**src/rtl/pipe_ctrl_pkg.sv**
```systemverilog
// Shared types for the pipeline stall/flush sequencer.
//   state_e     : sequencer FSM states
//   pipe_ctrl_t : every stall/flush control bit driven into the pipe
//   REG_IDX_W   : architectural register index width
package pipe_ctrl_pkg;

  localparam int REG_IDX_W = 5;

  typedef enum logic [1:0] {
    INIT  = 2'd0,
    RUN   = 2'd1,
    DWAIT = 2'd2,
    IWAIT = 2'd3
  } state_e;

  typedef struct packed {
    logic pc_stall;
    logic if_id_stall;
    logic if_id_flush;
    logic id_ex_stall;
    logic id_ex_flush;
    logic ex_mem_stall;
    logic ex_mem_flush;
    logic mem_wb_flush;
  } pipe_ctrl_t;

endpackage

```
**src/rtl/load_use_detect.sv**
```systemverilog
// Load-use hazard detector (pure combinational).
// Ports:
//   id_rs1_i, id_rs2_i : source indices of the instruction in ID
//   id_uses_rs2_i      : ID instruction actually reads rs2
//   ex_rd_i            : destination of the instruction in EX
//   ex_is_load_i       : EX instruction is a load
//   hazard_o           : ID must wait one cycle for the load result
module load_use_detect
  import pipe_ctrl_pkg::*;
(
  input  logic [REG_IDX_W-1:0] id_rs1_i,
  input  logic [REG_IDX_W-1:0] id_rs2_i,
  input  logic                 id_uses_rs2_i,
  input  logic [REG_IDX_W-1:0] ex_rd_i,
  input  logic                 ex_is_load_i,
  output logic                 hazard_o
);

  // x0 is hardwired to zero, so a load targeting it never creates a dependency.
  assign hazard_o = ex_is_load_i && (ex_rd_i != '0) &&
                    ((ex_rd_i == id_rs1_i) || (id_uses_rs2_i && (ex_rd_i == id_rs2_i)));

endmodule

```
**src/rtl/pipe_hazard_ctrl.sv**
```systemverilog
// Central stall/flush sequencer for the 5-stage RV32I pipeline.
// Inputs : ID/EX register indices and load flag, EX redirect, imem/dmem
//          request/ready handshakes.
// Outputs: pc_stall, IF2ID/ID2EX/EX2MEM stall+flush, MEM2WB flush (all
//          combinational from state and inputs), sticky timeout_err.
// Optional build macro PIPE_HAZARD_CTRL_PERF_EN adds perf_dstall, perf_istall,
// perf_lu and perf_flush counters (CNT_W bits, wrapping, idle during INIT).
module pipe_hazard_ctrl
  import pipe_ctrl_pkg::*;
#(
  parameter int INIT_CYCLES    = 2,
  parameter int TIMEOUT_CYCLES = 255,
  parameter int CNT_W          = 32
) (
  input  logic                 ACLK,
  input  logic                 ARESETn,
  input  logic [REG_IDX_W-1:0] id_rs1,
  input  logic [REG_IDX_W-1:0] id_rs2,
  input  logic                 id_uses_rs2,
  input  logic [REG_IDX_W-1:0] ex_rd,
  input  logic                 ex_is_load,
  input  logic                 ex_redirect,
  input  logic                 imem_req,
  input  logic                 imem_ready,
  input  logic                 dmem_req,
  input  logic                 dmem_ready,
  output logic                 pc_stall,
  output logic                 if_id_stall,
  output logic                 if_id_flush,
  output logic                 id_ex_stall,
  output logic                 id_ex_flush,
  output logic                 ex_mem_stall,
  output logic                 ex_mem_flush,
  output logic                 mem_wb_flush,
`ifdef PIPE_HAZARD_CTRL_PERF_EN
  output logic [CNT_W-1:0]     perf_dstall,
  output logic [CNT_W-1:0]     perf_istall,
  output logic [CNT_W-1:0]     perf_lu,
  output logic [CNT_W-1:0]     perf_flush,
`endif
  output logic                 timeout_err
);

  localparam int INIT_W = (INIT_CYCLES > 1) ? $clog2(INIT_CYCLES) : 1;
  localparam int WAIT_W = (TIMEOUT_CYCLES > 1) ? $clog2(TIMEOUT_CYCLES) : 1;
  localparam logic [INIT_W-1:0] INIT_LAST = INIT_W'(INIT_CYCLES - 1);
  // The cycle that first sees a miss already stalls, so the release happens
  // in the wait-state cycle that would have been stall number TIMEOUT_CYCLES+1.
  localparam logic [WAIT_W-1:0] WAIT_LAST = WAIT_W'(TIMEOUT_CYCLES - 1);

  state_e              state_q, state_d;
  logic [INIT_W-1:0]   init_q, init_d;
  logic [WAIT_W-1:0]   wait_q, wait_d;
  logic                err_q, err_d;
  pipe_ctrl_t          ctrl;
  logic                lu_hz, dmiss, tmo, hz_en, ihold, dfreeze;

  load_use_detect u_lud (
    .id_rs1_i      (id_rs1),
    .id_rs2_i      (id_rs2),
    .id_uses_rs2_i (id_uses_rs2),
    .ex_rd_i       (ex_rd),
    .ex_is_load_i  (ex_is_load),
    .hazard_o      (lu_hz)
  );

  always_comb begin
    state_d = state_q;
    init_d  = init_q;
    wait_d  = wait_q;
    err_d   = err_q;
    ctrl    = '0;
    hz_en   = 1'b0;
    ihold   = 1'b0;
    dfreeze = 1'b0;
    dmiss   = dmem_req && !dmem_ready;
    tmo     = (wait_q == WAIT_LAST);

    unique case (state_q)
      INIT: begin
        ctrl.pc_stall     = 1'b1;
        ctrl.if_id_flush  = 1'b1;
        ctrl.id_ex_flush  = 1'b1;
        ctrl.ex_mem_flush = 1'b1;
        ctrl.mem_wb_flush = 1'b1;
        if (init_q == INIT_LAST) state_d = RUN;
        else                     init_d  = INIT_W'(init_q + 1'b1);
      end
      RUN: begin
        hz_en  = 1'b1;
        wait_d = '0;
        if (dmiss) begin
          dfreeze = 1'b1;
          state_d = DWAIT;
        end else if (imem_req && !imem_ready) begin
          ihold   = 1'b1;
          state_d = IWAIT;
        end
      end
      IWAIT: begin
        if (dmiss) begin
          // Data wait wins; a fresh access starts its own watchdog window.
          dfreeze = 1'b1;
          state_d = DWAIT;
          wait_d  = '0;
        end else begin
          hz_en = 1'b1;
          if (imem_ready) begin
            state_d = RUN;
            wait_d  = '0;
          end else if (tmo) begin
            state_d = RUN;
            wait_d  = '0;
            err_d   = 1'b1;
          end else begin
            ihold  = 1'b1;
            wait_d = WAIT_W'(wait_q + 1'b1);
          end
        end
      end
      DWAIT: begin
        // Ready and timeout cycles behave like RUN: the held EX instruction
        // advances now, so a pending redirect must be honoured here.
        if (dmem_ready || tmo) begin
          hz_en   = 1'b1;
          state_d = RUN;
          wait_d  = '0;
          if (!dmem_ready) err_d = 1'b1;
        end else begin
          dfreeze = 1'b1;
          wait_d  = WAIT_W'(wait_q + 1'b1);
        end
      end
      default: state_d = INIT;
    endcase

    if (dfreeze) begin
      ctrl.pc_stall     = 1'b1;
      ctrl.if_id_stall  = 1'b1;
      ctrl.id_ex_stall  = 1'b1;
      ctrl.ex_mem_stall = 1'b1;
      ctrl.mem_wb_flush = 1'b1;
    end else if (hz_en) begin
      if (ihold) begin
        ctrl.pc_stall    = 1'b1;
        ctrl.if_id_flush = 1'b1;
      end
      if (ex_redirect) begin
        // The redirect target must load into PC even while a fetch is pending.
        ctrl.pc_stall    = 1'b0;
        ctrl.if_id_flush = 1'b1;
        ctrl.id_ex_flush = 1'b1;
      end else if (lu_hz) begin
        // Hold the dependent instruction in ID; a flush would discard it.
        ctrl.pc_stall    = 1'b1;
        ctrl.if_id_stall = 1'b1;
        ctrl.if_id_flush = 1'b0;
        ctrl.id_ex_flush = 1'b1;
      end
    end
  end

  always_ff @(posedge ACLK or negedge ARESETn) begin
    if (!ARESETn) begin
      state_q <= INIT;
      init_q  <= '0;
      wait_q  <= '0;
      err_q   <= 1'b0;
    end else begin
      state_q <= state_d;
      init_q  <= init_d;
      wait_q  <= wait_d;
      err_q   <= err_d;
    end
  end

  assign pc_stall     = ctrl.pc_stall;
  assign if_id_stall  = ctrl.if_id_stall;
  assign if_id_flush  = ctrl.if_id_flush;
  assign id_ex_stall  = ctrl.id_ex_stall;
  assign id_ex_flush  = ctrl.id_ex_flush;
  assign ex_mem_stall = ctrl.ex_mem_stall;
  assign ex_mem_flush = ctrl.ex_mem_flush;
  assign mem_wb_flush = ctrl.mem_wb_flush;
  assign timeout_err  = err_q;

`ifdef PIPE_HAZARD_CTRL_PERF_EN
  logic [CNT_W-1:0] dstall_q, istall_q, lu_q, flush_q;
  logic             lu_evt, rd_evt;

  // Both patterns are unique to their event: INIT has no if_id_stall, and
  // every INIT/stall cycle has pc_stall high while a redirect never does.
  assign lu_evt = ctrl.if_id_stall && ctrl.id_ex_flush;
  assign rd_evt = ctrl.if_id_flush && ctrl.id_ex_flush && !ctrl.pc_stall;

  always_ff @(posedge ACLK or negedge ARESETn) begin
    if (!ARESETn) begin
      dstall_q <= '0;
      istall_q <= '0;
      lu_q     <= '0;
      flush_q  <= '0;
    end else begin
      if (state_q == DWAIT) dstall_q <= dstall_q + 1'b1;
      if (state_q == IWAIT) istall_q <= istall_q + 1'b1;
      if (lu_evt)           lu_q     <= lu_q + 1'b1;
      if (rd_evt)           flush_q  <= flush_q + 1'b1;
    end
  end

  assign perf_dstall = dstall_q;
  assign perf_istall = istall_q;
  assign perf_lu     = lu_q;
  assign perf_flush  = flush_q;
`else
  // Keeps CNT_W referenced in the lean build; carries no logic.
  logic [CNT_W-1:0] unused_cnt;
  assign unused_cnt = '0;
`endif

endmodule

```
**config.mk**
```make
export PLATFORM = asap7
export DESIGN_NAME = pipe_hazard_ctrl
export DESIGN_NICKNAME = d
export VERILOG_FILES = /design/src/rtl/pipe_ctrl_pkg.sv /design/src/rtl/load_use_detect.sv /design/src/rtl/pipe_hazard_ctrl.sv
export SDC_FILE = /design/constraint.sdc
export NUM_CORES = 1
export LEC_CHECK = 0
export ABC_AREA = 1
export BUFFER_PORTS_ARGS = -buffer_cell BUFx4_ASAP7_75t_R
export CAP_MARGIN = 30
export CORE_UTILIZATION = 50
export CORNER = BC
export CTS_CLUSTER_DIAMETER = 50
export DETAILED_ROUTE_END_ITERATION = 8
export GPL_TIMING_DRIVEN = 0
export PLACE_DENSITY = 0.77
export SLEW_MARGIN = 25
export SYNTH_ARGS = -nofsm -noshare
export SYNTH_HDL_FRONTEND = slang
export SYNTH_SLANG_ARGS = --single-unit
```
**constraint.sdc**
```tcl
# times in ps, capacitances in fF
create_clock -name ACLK -period 410 [get_ports ACLK]
set_clock_uncertainty 10 [all_clocks]
set_input_delay 0 -clock ACLK [delete_from_list [all_inputs] [get_ports ACLK]]
set_output_delay 0 -clock ACLK [all_outputs]
set_load 3 [all_outputs]
```
**asap7_excerpts/config.mk**
```make
# Some lines of asap7/config.mk
# A value set with ?= is a default, which the design's own settings replace.
export DONT_USE_CELLS          = *x1p*_ASAP7* *xp*_ASAP7*
export DONT_USE_CELLS          += SDF* ICG*
export IO_PLACER_H             ?= M4
export IO_PLACER_V             ?= M5
export MIN_ROUTING_LAYER       ?= M2
export MIN_CLK_ROUTING_LAYER   ?= M4
export MAX_ROUTING_LAYER       ?= M7
```
**asap7_excerpts/tech.lef**
```lef
# Some lines of asap7/lef/asap7_tech_1x_201209.lef
LAYER M2
  TYPE ROUTING ;
  DIRECTION HORIZONTAL ;
  WIDTH 0.018 ;
  PITCH 0.045 0.036 ;
END M2
LAYER M3
  TYPE ROUTING ;
  DIRECTION VERTICAL ;
  PITCH 0.036 ;
  WIDTH 0.018 ;
END M3
LAYER M4
  TYPE ROUTING ;
  DIRECTION HORIZONTAL ;
  PITCH 0.048 ;
  WIDTH 0.024 ;
END M4
LAYER M5
  TYPE ROUTING ;
  DIRECTION VERTICAL ;
  PITCH 0.048 ;
  WIDTH 0.024 ;
END M5
LAYER M6
  TYPE ROUTING ;
  DIRECTION HORIZONTAL ;
  PITCH 0.064 ;
  WIDTH 0.032 ;
END M6
LAYER M7
  TYPE ROUTING ;
  DIRECTION VERTICAL ;
  PITCH 0.064 ;
  WIDTH 0.032 ;
  TYPE ROUTING ;
  DIRECTION VERTICAL ;
END M7
# Some lines of asap7/lef/asap7sc7p5t_28_R_1x_220121a.lef
SITE asap7sc7p5t
  CLASS CORE ;
  SIZE 0.054 BY 0.270 ;
END asap7sc7p5t
```
**asap7_excerpts/setRC.tcl**
```tcl
# Some lines of asap7/setRC.tcl
# Resistance in kohm and capacitance in fF, per um of wire. Final timing uses extracted values instead.
set_layer_rc -layer M2 -resistance 4.62311E-02 -capacitance 1.84542E-01
set_layer_rc -layer M3 -resistance 3.63251E-02 -capacitance 1.53955E-01
set_layer_rc -layer M4 -resistance 2.03083E-02 -capacitance 1.89434E-01
set_layer_rc -layer M5 -resistance 1.93005E-02 -capacitance 1.71593E-01
set_layer_rc -layer M6 -resistance 1.18619E-02 -capacitance 1.76146E-01
set_layer_rc -layer M7 -resistance 1.25311E-02 -capacitance 1.47030E-01
set_wire_rc -signal -resistance 3.23151E-02 -capacitance 1.73323E-01
set_wire_rc -clock -resistance 5.13971E-02 -capacitance 1.44549E-01
```
**asap7_excerpts/cells.lib**
```liberty
/* Excerpt of the cell library that the flow read, with its values unchanged. It holds, for a
   selection of cell families, the type with the most instances after synthesis of the first run. It
   also covers part of the worst setup path after layout of the first run. Some of that path's arcs
   have their delay table, in full. Further tables are examples, with their first few index points
   only. Units and nominal conditions, the same in each file, are given once. Other cells,
   attributes and tables are omitted. */
/* asap7/lib/NLDM/asap7sc7p5t_INVBUF_RVT_FF_nldm_220122.lib.gz */
library (asap7sc7p5t_INVBUF_RVT_FF_nldm_211120) {
  delay_model : table_lookup;
  capacitive_load_unit (1,ff);
  leakage_power_unit : "1pW";
  time_unit : "1ps";
  voltage_unit : "1V";
  nom_temperature : 0;
  nom_voltage : 0.77;
  operating_conditions (PVT_0P77V_0C) {
    process : 1;
    temperature : 0;
    voltage : 0.77;
  }
  lu_table_template (delay_template_7x7_x1) {
    variable_1 : input_net_transition;
    variable_2 : total_output_net_capacitance;
  }
  cell (BUFx4_ASAP7_75t_R) {
    area : 0.10206;
    pin (Y) {
      direction : output;
      function : "A";
      timing () {
        related_pin : "A";
        timing_sense : positive_unate;
        timing_type : combinational;
        cell_fall (delay_template_7x7_x1) {
          index_1 ("5, 10, 20, 40, 80, 160, 320");
          index_2 ("2.88, 5.76, 11.52, 23.04, 46.08, 92.16, 184.32");
          values ( \
            "18.9473, 21.5124, 25.7711, 33.1743, 46.9534, 73.9535, 127.789", \
            "20.4529, 23.065, 27.3391, 34.754, 48.5328, 75.5265, 129.343", \
            "23.9217, 26.5185, 30.7907, 38.1769, 51.9492, 78.9506, 132.736", \
            "30.1347, 32.7855, 37.0947, 44.4477, 58.1987, 85.1778, 138.958", \
            "38.9961, 41.8456, 46.309, 53.9355, 67.826, 94.7909, 148.461", \
            "51.3636, 54.4924, 59.4302, 67.4496, 81.4959, 108.576, 162.229", \
            "68.7158, 72.2414, 77.7109, 86.2596, 100.606, 127.462, 180.908" \
          );
        }
      }
    }
    pin (A) {
      direction : input;
      capacitance : 0.581966;
      rise_capacitance : 0.581966;
      fall_capacitance : 0.581489;
    }
  }
  cell (INVx1_ASAP7_75t_R) {
    area : 0.04374;
    leakage_power () {
      value : 32.6162;
    }
    pin (Y) {
      direction : output;
      function : "!A";
    }
    pin (A) {
      direction : input;
      capacitance : 0.683716;
      rise_capacitance : 0.683678;
      fall_capacitance : 0.683716;
    }
  }
  cell (INVx2_ASAP7_75t_R) {
    area : 0.05832;
    pin (Y) {
      direction : output;
      function : "!A";
      timing () {
        related_pin : "A";
        timing_sense : negative_unate;
        timing_type : combinational;
        cell_fall (delay_template_7x7_x1) {
          index_1 ("5, 10, 20, 40, 80, 160, 320");
          index_2 ("1.44, 2.88, 5.76, 11.52, 23.04, 46.08, 92.16");
          values ( \
            "4.47426, 6.20442, 9.5891, 16.3103, 29.6125, 56.3383, 109.688", \
            "5.5889, 7.70026, 11.1566, 17.8942, 31.1912, 57.9566, 111.218", \
            "7.02784, 9.84565, 14.151, 21.0103, 34.3626, 60.9401, 114.352", \
            "8.81972, 12.6278, 18.3764, 26.9845, 40.8532, 67.3162, 120.692", \
            "10.8972, 15.9492, 23.5895, 35.3561, 52.8341, 80.2448, 133.61", \
            "13.0908, 19.7824, 30.0078, 45.5245, 69.041, 104.484, 160.105", \
            "14.6247, 23.7224, 37.5652, 58.4144, 90.0868, 136.842, 207.862" \
          );
        }
      }
    }
    pin (A) {
      direction : input;
      capacitance : 1.32045;
      rise_capacitance : 1.31949;
      fall_capacitance : 1.32045;
    }
  }
}
/* asap7/lib/NLDM/asap7sc7p5t_SIMPLE_RVT_FF_nldm_211120.lib.gz */
library (asap7sc7p5t_SIMPLE_RVT_FF_nldm_250407) {
  cell (NAND2x1_ASAP7_75t_R) {
    area : 0.08748;
    cell_leakage_power : 73.0228;
    leakage_power () {
      value : 73.0228;
    }
    pin (Y) {
      direction : output;
      function : "(!A) + (!B)";
    }
    pin (A) {
      direction : input;
      capacitance : 1.07898;
      rise_capacitance : 1.07898;
      fall_capacitance : 1.04531;
    }
    pin (B) {
      direction : input;
      capacitance : 1.08055;
      rise_capacitance : 1.07894;
      fall_capacitance : 1.08055;
    }
  }
  cell (NOR2x1_ASAP7_75t_R) {
    area : 0.08748;
    cell_leakage_power : 45.8729;
    leakage_power () {
      value : 45.8729;
    }
    pin (Y) {
      direction : output;
      function : "(!A * !B)";
    }
    pin (A) {
      direction : input;
      capacitance : 1.08944;
      rise_capacitance : 1.05275;
      fall_capacitance : 1.08944;
    }
    pin (B) {
      direction : input;
      capacitance : 1.10419;
      rise_capacitance : 1.10419;
      fall_capacitance : 1.10223;
    }
  }
}
/* asap7/lib/NLDM/asap7sc7p5t_SEQ_RVT_FF_nldm_220123.lib */
library (asap7sc7p5t_SEQ_RVT_FF_nldm_220123) {
  power_lut_template (passive_power_template_7x1) {
    variable_1 : input_transition_time;
  }
  cell (DFFASRHQNx1_ASAP7_75t_R) {
    area : 0.37908;
    leakage_power () {
      value : 190.671;
    }
    pin (QN) {
      direction : output;
      function : "IQN";
    }
    pin (CLK) {
      direction : input;
      capacitance : 0.503152;
      rise_capacitance : 0.503152;
      fall_capacitance : 0.502958;
      internal_power () {
        when : "(!D * !RESETN * !SETN * !QN)";
        rise_power (passive_power_template_7x1) {
          index_1 ("5, 10");
          values ( \
            "0.3345, 0.32966" \
          );
        }
      }
    }
    pin (D) {
      direction : input;
      capacitance : 0.623429;
      rise_capacitance : 0.623429;
      fall_capacitance : 0.620511;
    }
    pin (RESETN) {
      direction : input;
      capacitance : 0.802909;
      rise_capacitance : 0.802909;
      fall_capacitance : 0.800303;
    }
    pin (SETN) {
      direction : input;
      capacitance : 1.16446;
      rise_capacitance : 1.16211;
      fall_capacitance : 1.16446;
    }
    ff (IQN,IQNN) {
      clear : "!SETN";
      clocked_on : "CLK";
      next_state : "!D";
      preset : "!RESETN";
    }
  }
}
```
# Yosys cells after proc, flatten, opt, wreduce, memory -nomap -nowiden
# Cells that the tools add are included.
[totals]
reg_bits = 12
input_bits = 24
out_inout_bits = 9
wordCells = 84
[classes]
n_addsub = 2
n_eq_ne = 14
mux = 48
n_reduce_logical = 16
[ops]
columns = ["operator", "count"]
rows = [
  ["$mux 8", 4],
  ["$mux 1", 27],
  ["$pmux 8 s3", 1],
  ["$mux 2", 9],
  ["$ne 2x2->1 const B", 6],
  ["$eq 5x5->1", 2],
  ["$add 8x1->8 const B", 1],
  ["$eq 8x8->1 const B", 1],
  ["$pmux 2 s4", 1],
  ["$mux 3", 2],
  ["$pmux 1 s2", 3],
  ["$reduce_and 6->1", 1],
  ["$logic_and 1x1->1", 5],
  ["$reduce_bool 5->1", 1],
  ["$eq 2x2->1 const B", 2],
  ["$ne 4x4->1 const B", 1],
  ["$reduce_and 4->1", 1],
  ["$ne 3x3->1 const B", 1],
  ["$pmux 1 s3", 1],
  ["$reduce_bool 3->1", 1],
  ["$eq 2x1->1 const B", 1],
  ["$logic_not 1->1", 2],
  ["$logic_not 2->1", 1],
  ["$logic_or 1x1->1", 2],
  ["other kinds (3)", 3],
]

# Depth between registers and ports, before layout
# Gate-level depths: netlist of the first run.
[logic_depth]
depth_word = 10
ltp_mapped = 9

# Hierarchy
# From an unflattened synthesis of the first run, not the netlist that was laid out.
[hier_totals]
hier_cells = 132
hier_area_um2 = 17.219
[modules_own_cells]
columns = ["mod", "instances", "cells_per_inst", "area_each_um2"]
rows = [
  ["pipe_hazard_ctrl", 1, 111, 14.376],
  ["load_use_detect", 1, 21, 2.843],
]

# Worst setup path before layout of the first run
# Ideal clock, no wire load.
[synth_timing]
path_kind = "register -> register"
start = "reg state_q[1]"
end = "reg wait_q[7]"
t_arrival_ps = 160.0
required_time_ps = 385.4
path_slack_ps = 225.3
stages_incl_launch_ff = 6
path_buffers = 0
period_less_slack_ps = 184.7
path_cell_list = "DFFASRHQNx1 NAND2x2 NAND2x2 OR4x1 XOR2x2 AND2x2"
[synth_between]
elab_chain_len = 2
word_cells_on_any_way = 5
[synth_lines]
columns = ["item", "line", "rtl"]
rows = [
  ["start, declared", "pipe_hazard_ctrl.sv:51", "state_e state_q, state_d;"],
  ["start signal, assigned", "pipe_hazard_ctrl.sv:170", "state_q <= state_d;"],
  ["$eq 2x2->1 / $eq 2x1->1 (equally long branches)", "pipe_hazard_ctrl.sv:79", "unique case (state_q)"],
  ["$pmux 8 s3 / $reduce_bool 3->1 (equally long branches)", "--", ""],
  ["end signal, assigned", "pipe_hazard_ctrl.sv:172", "wait_q <= wait_d;"],
  ["end, declared", "pipe_hazard_ctrl.sv:53", "logic [WAIT_W-1:0] wait_q, wait_d;"],
]
# Several ways; a longest one is shown, not always the timed one.
# A chain may end at the register's enable or synchronous reset.

# Worst setup path in the final report of the first run
[layout_timing]
start = "reg state_q[1]"
end = "out if_id_flush"
[layout_between]
elab_chain_len = 7
word_cells_on_any_way = 14
[layout_lines]
columns = ["item", "line", "rtl"]
rows = [
  ["$eq 2x2->1, or another cell as far along", "pipe_hazard_ctrl.sv:79", ""],
  ["$pmux 1 s2 / $mux 1 (equally long branches)", "pipe_hazard_ctrl.sv:79", ""],
  ["$mux 1", "pipe_hazard_ctrl.sv:144", "if (ihold) begin"],
  ["$mux 3", "pipe_hazard_ctrl.sv:153", "end else if (lu_hz) begin"],
  ["$mux 1", "pipe_hazard_ctrl.sv:148", "if (ex_redirect) begin"],
  ["$mux 3", "pipe_hazard_ctrl.sv:143", "end else if (hz_en) begin"],
  ["$mux 1 *", "pipe_hazard_ctrl.sv:137", "if (dfreeze) begin"],
  ["end, declared", "pipe_hazard_ctrl.sv:29", "output logic if_id_flush,"],
]
# Every way passes the cells marked *; elsewhere a longest branch is shown, timed or not.

# Use of the excerpt's cells after synthesis of the first run
[synth_cells_by_type]
columns = ["cell_type", "count", "area_um2"]
rows = [
  ["NAND2x1", 23, 2.012],
  ["NOR2x1", 15, 1.312],
  ["INVx1", 15, 0.656],
  ["DFFASRHQNx1", 12, 4.549],
  ["INVx2", 5, 0.292],
  ["other types (20)", 62, 7.713],
  ["total", 132, 16.534],
]

# Cell delays on the worst setup path of the routed design of the first run
# Extracted parasitics: loads include the wires, and delays are computed at the effective capacitance, not at the whole load.
[layout_launch]
path_kind = "register -> output"
launch_clock_arrival_ps = 30.5
[layout_arcs]
columns = ["cell_type", "pins", "edge_in_out", "input_wire_delay_ps", "input_transition_ps", "fanout", "load_cap_fF", "arc_delay_ps"]
rows = [
  ["DFFASRHQNx1", "CLK to QN", "rise to rise", 0.0, 17.0, 3, 5.91, 59.7],
  ["INVx2", "A to Y", "rise to fall", 0.4, 45.6, 5, 5.28, 17.7],
  ["NOR2x1", "B to Y", "fall to rise", 0.9, 24.3, 2, 1.90, 14.1],
  ["INVx1", "A to Y", "rise to fall", 0.1, 18.5, 2, 2.12, 11.7],
  ["AOI21x1", "A1 to Y", "fall to rise", 0.2, 15.2, 1, 1.13, 10.1],
  ["NAND2x1", "B to Y", "rise to fall", 0.1, 12.9, 3, 3.48, 13.0],
  ["INVx1", "A to Y", "fall to rise", 0.3, 22.4, 2, 1.92, 13.5],
  ["AND3x1", "A to Y", "rise to rise", 0.1, 17.2, 1, 2.21, 24.0],
  ["NOR2x2", "A to Y", "rise to fall", 0.2, 18.4, 1, 0.63, 9.1],
  ["BUFx4", "A to Y", "fall to fall", 0.0, 9.0, 1, 3.37, 20.5],
]
[layout_path_end]
t_arrival_ps = 226.4
required_time_ps = 400.0
path_slack_ps = 173.6

==> results.toml, run 1 <==
[global_routing]
track_usage = 0.0662
grt_pass1_wl_um = 505
grt_max_degree = 13
overflow = 0
grt_pass1_vias = 1265

[critical_path]
worstSetupPathType = "reg2out"
path_buf_inv = 4
max_stage_delay_ps = 60
crit_chain = "INVx2, NOR2x1, INVx1, AOI21x1, NAND2x1, INVx1, AND3x1, NOR2x2, BUFx4"
worst_path_dominant_cell_family = "buffers and inverters"
cp.arrival_ps = 226
path_common_cell = "INVx1"
crit_required_ps = 400
startpoint_type = "register"
crit_fanout = 5
worstSetupEndpointType = "output port"
slowest_stage = "DFFASRHQNx1"

[synth]
ys_top_cells_by_area = "DFFASRHQNx1, NAND2x1, XNOR2x2, NOR2x1, OAI21x1"
syn_area_um2 = 16.5
yosysWarningCount = 1
syn_inst = 132
avgSynthCellArea_um2 = 0.125
synth_area_leader_cell = "DFFASRHQNx1"
ys_types = 25
synthArstFlopShare = 1.00
seq_area_frac_synth = 0.275
yosys_register_bits = 12
yosysMostFrequentCell = "NAND2x1"
yosys_most_used_dff = "DFFASRHQNx1"
synth_top_area_frac = 0.275
synth_common_cells = "NAND2x1, INVx1, NOR2x1"

[clocking]
root_buffer = "BUFx2"
cts_setup_buffers = 0
cts_tree = "done"
cts.clk_slew.worst_paths_ps = 17
clk_latency_ps = 31
ctsResizeCount = 0
clock-sinks = 12
max-clock-path-buffers = 2
cts_inserted_buffers = 3
htree_num_levels = 1

[sta]
finalMaxSlewViolations = 0
grt_setup_unrepaired = "no"
worst_slew_pin_slew_ps = 45.6
finalHoldViolations = 0
fin_crit_ps = 236
setup_viol = 0
slew_headroom = 0.858
fin_ws_ps = 174
whs_ps = 0.417
post-route-period-util = 0.577
totalNegativeSetupSlack_ps = 0
max_freq_ghz = 4.23

[power_and_ir_drop]
switching_power_w = 0.000136
ir_drop_mv = 7.16
seq_power_share = 0.188
swShare = 0.487
pwr-share-clk = 0.129
power.density_nw_per_um2 = 12500
p_leak_nw = 12.7
intPower_w = 0.000143
combPwrFrac = 0.683

[layout]
stdcell_count = 227
final_cell_area_um2 = 22.3
finalNetCount = 210
synthToLayoutAreaGrowth_pct = 35.1
antennaDiodeCount = 0
drive_gt1_frac = 0.411
fillers = 184

[routing]
ant_nets = 0
vias = 1206
wirelength_um = 293
route.detailed.drc = 0
via_per_inst = 5.31
drt-initial-drc-count = 15
post_drt_wl_per_cell_um = 1.29
dr.pass1.iters = 2

[die]
initial_core_util = 0.509
std_cell_rows = 21
floorplan.die_area_um2 = 60.1
ioPinCount = 33
die_h_um = 7.75
dieWidth_um = 7.75
core_um2 = 32.5

[run]
maxCapViolCount = 0

[placement]
place_hpwl_um = 264
port_buffers = 32
place_inst = 217
place_congestion = 0.511
dpl_cell_area_um2 = 21.5
preCtsSetupSlack_ps = 210

[worst_hold_path]
holdCritPathClass = "in2reg"

[outcome]
status = "completed"
[cell usage in the layout, fill, tap and decap left out, drive strengths merged]
cell        n
AOI21       6
NOR3        2
TIEHI      12
OA211       1
AND3        6
OAI22       1
NAND3       2
OR4         3
NAND2      28
NOR2       20
XNOR2      10
AO21        3
OAI21       8
XOR2        2
INV        22
BUF        44
DFFASRHQN  12
AND2        3
[through the flow]
stage | power [W] | util
6_report | 0.000279 | 0.688
3_3_place_gp | 0.000242 | 0.663
3_5_place_dp | 0.000244 | 0.663
2_1_floorplan | 0.000197 | -
5_1_grt | 0.000290 | 0.688
4_1_cts | 0.000281 | 0.688
[layout make-up]
type                    instances  area [um^2]  share of cell area
tie cells                      12        0.525              0.0235
well taps                      42         1.22              0.0548
inverters                      22         1.11              0.0496
clock buffers                   4        0.394              0.0176
plain buffers                   2        0.219             0.00979
repair buffers                 38         3.70               0.166
multi-input cells              95         10.6               0.475
flip-flops and latches         12         4.55               0.204
[layer usage]
metal	routed length (um)	global-route usage	vias up	part of all wire
M1	-	-	499	-
M2	97	0.116	635	0.33
M3	153	0.149	57	0.52
M4	31	0.0318	15	0.11
M5	11	0.0264	0	0.038
M6	0	0	0	0
M7	0	0	-	0
[kinds of logic (layout without fill, tap and decap cells)]
group	Yosys count	in the layout	share of synthesized area
AOI/OAI and AO/OA	19	19	0.131
other	1	12	0.00265
xor gates and xnor gates	12	12	0.117
buffers and inverters	24	66	0.0802
DFF	12	12	0.275
and+or+nand+nor	64	64	0.394
[flip-flops by register name, summed over array words and instances (netlist names)]
signal and flops:
wait_q 8, state_q 2, init_q 1, timeout_err 1
[path summary, 6_finish.rpt]
kind / start / endpoint / slack, ps / cells after the start
hold / removal: dmem_ready / timeout_err$_DFFE_PN0P_ / 0.4 / 5
min in group asynchronous: ARESETn / timeout_err$_DFFE_PN0P_ / 10 / 5
hold reg to reg: init_q$_DFFE_PN0P_ / init_q$_DFFE_PN0P_ / 28 / 1
setup / recovery: state_q[1]$_DFFE_PN0P_ / if_id_flush / 174 / 9
max in group asynchronous: ARESETn / wait_q[5]$_DFFE_PN0P_ / 369 / 5
setup reg to reg: wait_q[0]$_DFFE_PN0P_ / wait_q[6]$_DFFE_PN0P_ / 213 / 8
[tightest hold or removal path: cells and delay by family]
kind            cells  cell delay (ps)
compound gates      2               17
buf+inv             1               17
simple gates        2               19
[power by group through the flow]
stage	sequential, W	clock [W]	combinational (W)
2_1_floorplan	0.0000529	0	0.000145
3_3_place_gp	0.0000532	0	0.000189
3_5_place_dp	0.0000535	0	0.000190
4_1_cts	0.0000525	0.0000364	0.000192
5_1_grt	0.0000531	0.0000377	0.000199
6_report	0.0000526	0.0000361	0.000191
[repair_timing]
action	4_1_cts	5_1_grt
hold endpoints to repair	13	0
hold buffers	6	0
setup endpoints to repair	0	0
(Power assumes the default switching activity.)
==> run 2: changes to the inputs <==
--- a/config.mk
+++ b/config.mk
@@ -8,7 +8,7 @@
 export ABC_AREA = 1
 export BUFFER_PORTS_ARGS = -buffer_cell BUFx4_ASAP7_75t_R
 export CAP_MARGIN = 30
-export CORE_UTILIZATION = 50
+export CORE_UTILIZATION = 48
 export CORNER = BC
 export CTS_CLUSTER_DIAMETER = 50
 export DETAILED_ROUTE_END_ITERATION = 8
==> constraint.sdc (replaced) <==
# times in ps, capacitances in fF
create_clock -name ACLK -period 190 [get_ports ACLK]
set_clock_uncertainty 10 [all_clocks]
set_input_delay 0 -clock ACLK [delete_from_list [all_inputs] [get_ports ACLK]]
set_output_delay 0 -clock ACLK [all_outputs]
set_load 3 [all_outputs]
==> results.toml, run 2 (same netlist as run 1, synthesis figures left out) <==
[outcome]
status = "finished, violations left"
failed_checks = "negative setup slack"

[power_and_ir_drop]
p_leak_nw = 16.0
ir_drop_mv = 20.2
swShare = 0.443
intPower_w = 0.000409
finalPower_w = 0.000735
switching_power_w = 0.000326
combPwrFrac = 0.753
pwr-share-clk = 0.104
seq_power_share = 0.143
power.density_nw_per_um2 = 29400

[routing]
via_per_inst = 5.32
vias = 1346
dr.pass1.iters = 2
post_drt_wl_per_cell_um = 1.27
wirelength_um = 322
ant_nets = 0
drt-initial-drc-count = 2
route.detailed.drc = 0

[clocking]
clk_latency_ps = 30
root_buffer = "BUFx2"
cts_inserted_buffers = 3
cts_tree = "done"
htree_num_levels = 1
cts.clk_slew.worst_paths_ps = 16
max-clock-path-buffers = 2
clock-sinks = 12

[die]
floorplan.die_area_um2 = 61.9
core_um2 = 33.1
std_cell_rows = 21
initial_core_util = 0.500
die_h_um = 7.87
ioPinCount = 33
dieWidth_um = 7.87

[global_routing]
overflow = 0
grt_max_degree = 13
grt_pass1_wl_um = 562
grt_pass1_vias = 1406
track_usage = 0.0706

[sta]
fin_crit_ps = 210
finalHoldViolations = 0
post-route-period-util = 1.10
grt_setup_unrepaired = "yes"
max_freq_ghz = 4.77
setup_viol = 14
finalMaxSlewViolations = 0
fin_ws_ps = -19.7
slew_headroom = 0.875
worst_slew_pin_slew_ps = 40.0

[critical_path]
worstSetupEndpointType = "output port"
path_common_cell = "AOI21x1"
slowest_stage = "DFFASRHQNx1"
cp.arrival_ps = 200
worstSetupPathType = "reg2out"
crit_required_ps = 180
max_stage_delay_ps = 52
crit_fanout = 4
startpoint_type = "register"
crit_chain = "INVx1, NAND2x1, NOR2x1, AOI21x1, AOI21x1, AOI21x1, NOR2x2, NAND2x2, BUFx6f"

[layout]
final_common_cell = "BUFx3"
final_cell_area_um2 = 25.0
synthToLayoutAreaGrowth_pct = 51.3
max_flop_register = "wait_q"
largest_reg_flops = 8
final_cell_mix = "BUFx3, BUFx4, NAND2x1"
finalNetCount = 236
antennaDiodeCount = 0
drive_gt1_frac = 0.498
reg.largest.list = "wait_q: 8 flops, state_q: 2 flops"

[placement]
dpl_cell_area_um2 = 21.5
place_congestion = 0.482
place_hpwl_um = 249
port_buffers = 32
preCtsSetupSlack_ps = -8.87

[run]
maxCapViolCount = 0

[worst_hold_path]
holdCritPathClass = "in2reg"
-- run 2: cell types whose count changed in the layout (fill, tap and decap cells not counted), moves of 2 or more --
cell / previous run / this run
BUFx3: 0 / 27
BUFx4: 32 / 25
BUFx4f: 0 / 2
BUFx6f: 1 / 6
-- run 2: final timing paths --
check,endpoint,cells after the start,slack [ps],from
setup / recovery,pc_stall,9,-20,wait_q[3]$_DFFE_PN0P_
setup reg to reg,wait_q[7]$_DFFE_PN0P_,7,-10,state_q[1]$_DFFE_PN0P_
max in group asynchronous,state_q[1]$_DFFE_PN0P_,5,147,ARESETn
min in group asynchronous,timeout_err$_DFFE_PN0P_,5,11,ARESETn
hold reg to reg,timeout_err$_DFFE_PN0P_,1,27,timeout_err$_DFFE_PN0P_
hold / removal,state_q[1]$_DFFE_PN0P_,4,3,dmem_req
-- run 2: routing by layer --
layer,vias to the layer above,routed length (um),part of all wire,GRT usage
M3,70,167,0.52,0.151
M1,551,-,-,-
M5,0,21,0.065,0.0259
M7,-,0,0,0
M2,699,106,0.33,0.139
M4,26,26,0.081,0.0292
M6,0,0,0,0
-- run 2: worst max-delay path: cells and delay by family (launching register included) --
kind / cells / cell delay (ps)
compound gates: 3 / 40
buf+inv: 2 / 27
simple gates: 4 / 48
flops: 1 / 52
-- run 2: cell type report --
type | instances | area [um^2]
timing repair buffer | 64 | 6.23
multi-input combinational | 95 | 10.7
inverter | 22 | 1.12
tap | 42 | 1.22
sequential | 12 | 4.55
clock buffer | 4 | 0.394
buffer | 2 | 0.233
fill | 166 | 8.05
tie | 12 | 0.525
-- run 2: stage by stage --
stage	utilization	cells	setup TNS [ps]	hold WS (ps)
floorplan	-	143	0	-26.9
global placement	0.650	217	-12.4	-0.745
detailed placement	0.650	217	-28.1	-0.552
CTS	0.735	246	-110	1.54
global route	0.757	253	-211	2.50
finish	0.757	253	-127	2.70
-- run 2: repair_timing --
action | CTS | global route
endpoints found under the setup margin | 14 | 17
setup buffers | 19 | 10
pin swaps | 16 | 18
gates resized for setup | 13 | 4
endpoints found under the hold margin | 13 | 0
hold buffers | 6 | 0
-- run 2: power by group through the flow --
stage	clock (W)	combinational, W	sequential (W)
floorplan	0	0.000312	0.000114
global placement	0	0.000407	0.000115
detailed placement	0	0.000410	0.000115
CTS	0.0000783	0.000525	0.000104
global route	0.0000807	0.000574	0.000105
finish	0.0000766	0.000553	0.000105
==> run 3: changes to the inputs <==
--- a/config.mk
+++ b/config.mk
@@ -8,13 +8,15 @@
 export ABC_AREA = 1
 export BUFFER_PORTS_ARGS = -buffer_cell BUFx4_ASAP7_75t_R
 export CAP_MARGIN = 30
-export CORE_UTILIZATION = 48
+export CORE_UTILIZATION = 49
 export CORNER = BC
 export CTS_CLUSTER_DIAMETER = 50
 export DETAILED_ROUTE_END_ITERATION = 8
 export GPL_TIMING_DRIVEN = 0
-export PLACE_DENSITY = 0.77
+export PLACE_DENSITY = 0.78
 export SLEW_MARGIN = 25
 export SYNTH_ARGS = -nofsm -noshare
 export SYNTH_HDL_FRONTEND = slang
+export SYNTH_HIERARCHICAL = 1
+export SYNTH_MINIMUM_KEEP_SIZE = 0
 export SYNTH_SLANG_ARGS = --single-unit
==> results.toml, run 3 <==
[outcome]
status = "finished, violations left"
failed_checks = "negative setup slack"

[sta]
fin_crit_ps = 205
finalHoldViolations = 0
max_freq_ghz = 4.88
fin_ws_ps = -15.1
finalMaxSlewViolations = 0
slew_headroom = 0.877
post-route-period-util = 1.08
setup_viol = 15
worst_slew_pin_slew_ps = 39.3
grt_setup_unrepaired = "yes"

[critical_path]
cp.arrival_ps = 195
crit_fanout = 6
worstSetupEndpointType = "output port"
startpoint_type = "register"
crit_required_ps = 180
worstSetupPathType = "reg2out"

[layout]
fillers = 175
max_flop_register = "wait_q"
largest_reg_flops = 8
reg.largest.list = "wait_q: 8 flops, state_q: 2 flops"
final_cell_area_um2 = 25.4
drive_gt1_frac = 0.485
synthToLayoutAreaGrowth_pct = 47.2
final_cell_mix = "BUFx4, NOR2x1, BUFx3"
final_common_cell = "BUFx4"
finalNetCount = 231
antennaDiodeCount = 0
stdcell_count = 248
final_util = 0.760

[global_routing]
grt_pass1_wl_um = 575
track_usage = 0.0750
grt_max_degree = 13
overflow = 0
grt_pass1_vias = 1333

[power_and_ir_drop]
finalPower_w = 0.000739
seq_power_share = 0.142
swShare = 0.456
ir_drop_mv = 15.0
intPower_w = 0.000402
p_leak_nw = 16.1
pwr-share-clk = 0.104
switching_power_w = 0.000337
power.density_nw_per_um2 = 29100
combPwrFrac = 0.754

[routing]
vias = 1292
drt-initial-drc-count = 18
dr.pass1.iters = 2
via_per_inst = 5.21
wirelength_um = 339
route.detailed.drc = 0
post_drt_wl_per_cell_um = 1.37
ant_nets = 0

[run]
maxCapViolCount = 0

[synth]
yosys_register_bits = 12
yosys_most_used_dff = "DFFASRHQNx1"
ys_types = 27
syn_area_um2 = 17.2
yosysMostFrequentCell = "NOR2x1"
synthArstFlopShare = 1.00
syn_inst = 132
synth_area_leader_cell = "DFFASRHQNx1"
ys_top_cells_by_area = "DFFASRHQNx1, NOR2x1, NOR2x2, XOR2x1, NAND2x1"
avgSynthCellArea_um2 = 0.130
synth_common_cells = "NOR2x1, INVx1, DFFASRHQNx1"
seq_area_frac_synth = 0.264
synth_top_area_frac = 0.264
yosysWarningCount = 33

[clocking]
clk_latency_ps = 30
cts_inserted_buffers = 3
clock-sinks = 12
max-clock-path-buffers = 2
root_buffer = "BUFx2"
cts_tree = "done"
htree_num_levels = 1
cts.clk_slew.worst_paths_ps = 16

[placement]
place_inst = 217
dpl_cell_area_um2 = 22.2
port_buffers = 32
place_hpwl_um = 262
place_congestion = 0.516

[die]
initial_core_util = 0.516
floorplan.die_area_um2 = 62.8
std_cell_rows = 21
core_um2 = 33.4
ioPinCount = 33
die_h_um = 7.93
dieWidth_um = 7.93

[worst_hold_path]
holdCritPathClass = "in2reg"
-- run 3: what timing repair did --
item | 4_1_cts | 5_1_grt
setup buffers | 16 | 7
hold buffers | 4 | 0
pin swaps | 13 | 18
setup endpoints to repair | 14 | 16
resized for setup | 11 | 4
hold endpoints to repair | 12 | 0
-- run 3: worst max-delay path: stages (launching register included) --
cell and delay (ps):
DFFASRHQNx1 44, BUFx6f 18, INVx6 8, NOR2x2 8, INVx2 6, AOI21x1 10
AOI21x1 18, INVx2 14, AO21x1 19, BUFx4f 15
-- run 3: path summary, 6_finish.rpt --
kind	startpoint	end	slack [ps]	cells past startpoint
worst min register to register	init_q$_DFFE_PN0P_	init_q$_DFFE_PN0P_	32	1
worst min-delay path	imem_req	state_q[1]$_DFFE_PN0P_	2	4
min in group asynchronous	ARESETn	wait_q[4]$_DFFE_PN0P_	12	5
worst max register to register	wait_q[3]$_DFFE_PN0P_	wait_q[6]$_DFFE_PN0P_	-4	8
max in group asynchronous	ARESETn	wait_q[1]$_DFFE_PN0P_	147	5
worst max-delay path	state_q[0]$_DFFE_PN0P_	if_id_stall	-15	9
-- run 3: layout make-up --
type                       instances  area [um^2]  area share
tap                               42         1.22      0.0483
buffer                             3        0.379      0.0150
timing repair buffer              59         5.86       0.231
multi-input combinational         95         11.3       0.445
tie                               12        0.525      0.0207
inverter                          21         1.14      0.0449
clock buffer                       4        0.394      0.0155
sequential                        12         4.55       0.179
-- run 3: kinds of logic after synthesis --
| logic type | Yosys count | synth area share |
|---|---|---|
| buffers and inverters | 24 | 0.0847 |
| other | 1 | 0.00254 |
| AO/OA/AOI/OAI | 23 | 0.146 |
| flip-flops | 12 | 0.264 |
| AND/OR/NAND/NOR | 57 | 0.356 |
| XOR/XNOR | 15 | 0.146 |
-- run 3: per-stage QoR --
stage	TNS, ps	setup slack (ps)	hold WS, ps
detailed placement	-30.6	-5.38	-0.313
CTS	-118	-15.9	1.25
finish	-82.7	-15.1	2.13
global placement	-23.4	-4.01	-0.486
global route	-157	-20.9	2.12
floorplan	0	6.25	-26.9
-- run 3: layer usage --
| layer | GRT usage | vias up | wire length [um] |
|---|---|---|---|
| M7 | 0 | - | 0 |
| M6 | 0 | 0 | 0 |
| M5 | 0.0329 | 0 | 16 |
| M4 | 0.0296 | 17 | 32 |
| M3 | 0.154 | 68 | 176 |
| M2 | 0.151 | 675 | 114 |
| M1 | - | 532 | - |
-- run 3: power by group through the flow --
stage	clock, W	combinational, W	sequential [W]
2_1_floorplan	0	0.000352	0.000112
3_3_place_gp	0	0.000449	0.000113
3_5_place_dp	0	0.000451	0.000114
4_1_cts	0.0000771	0.000521	0.000105
5_1_grt	0.0000801	0.000577	0.000106
6_report	0.0000767	0.000557	0.000105
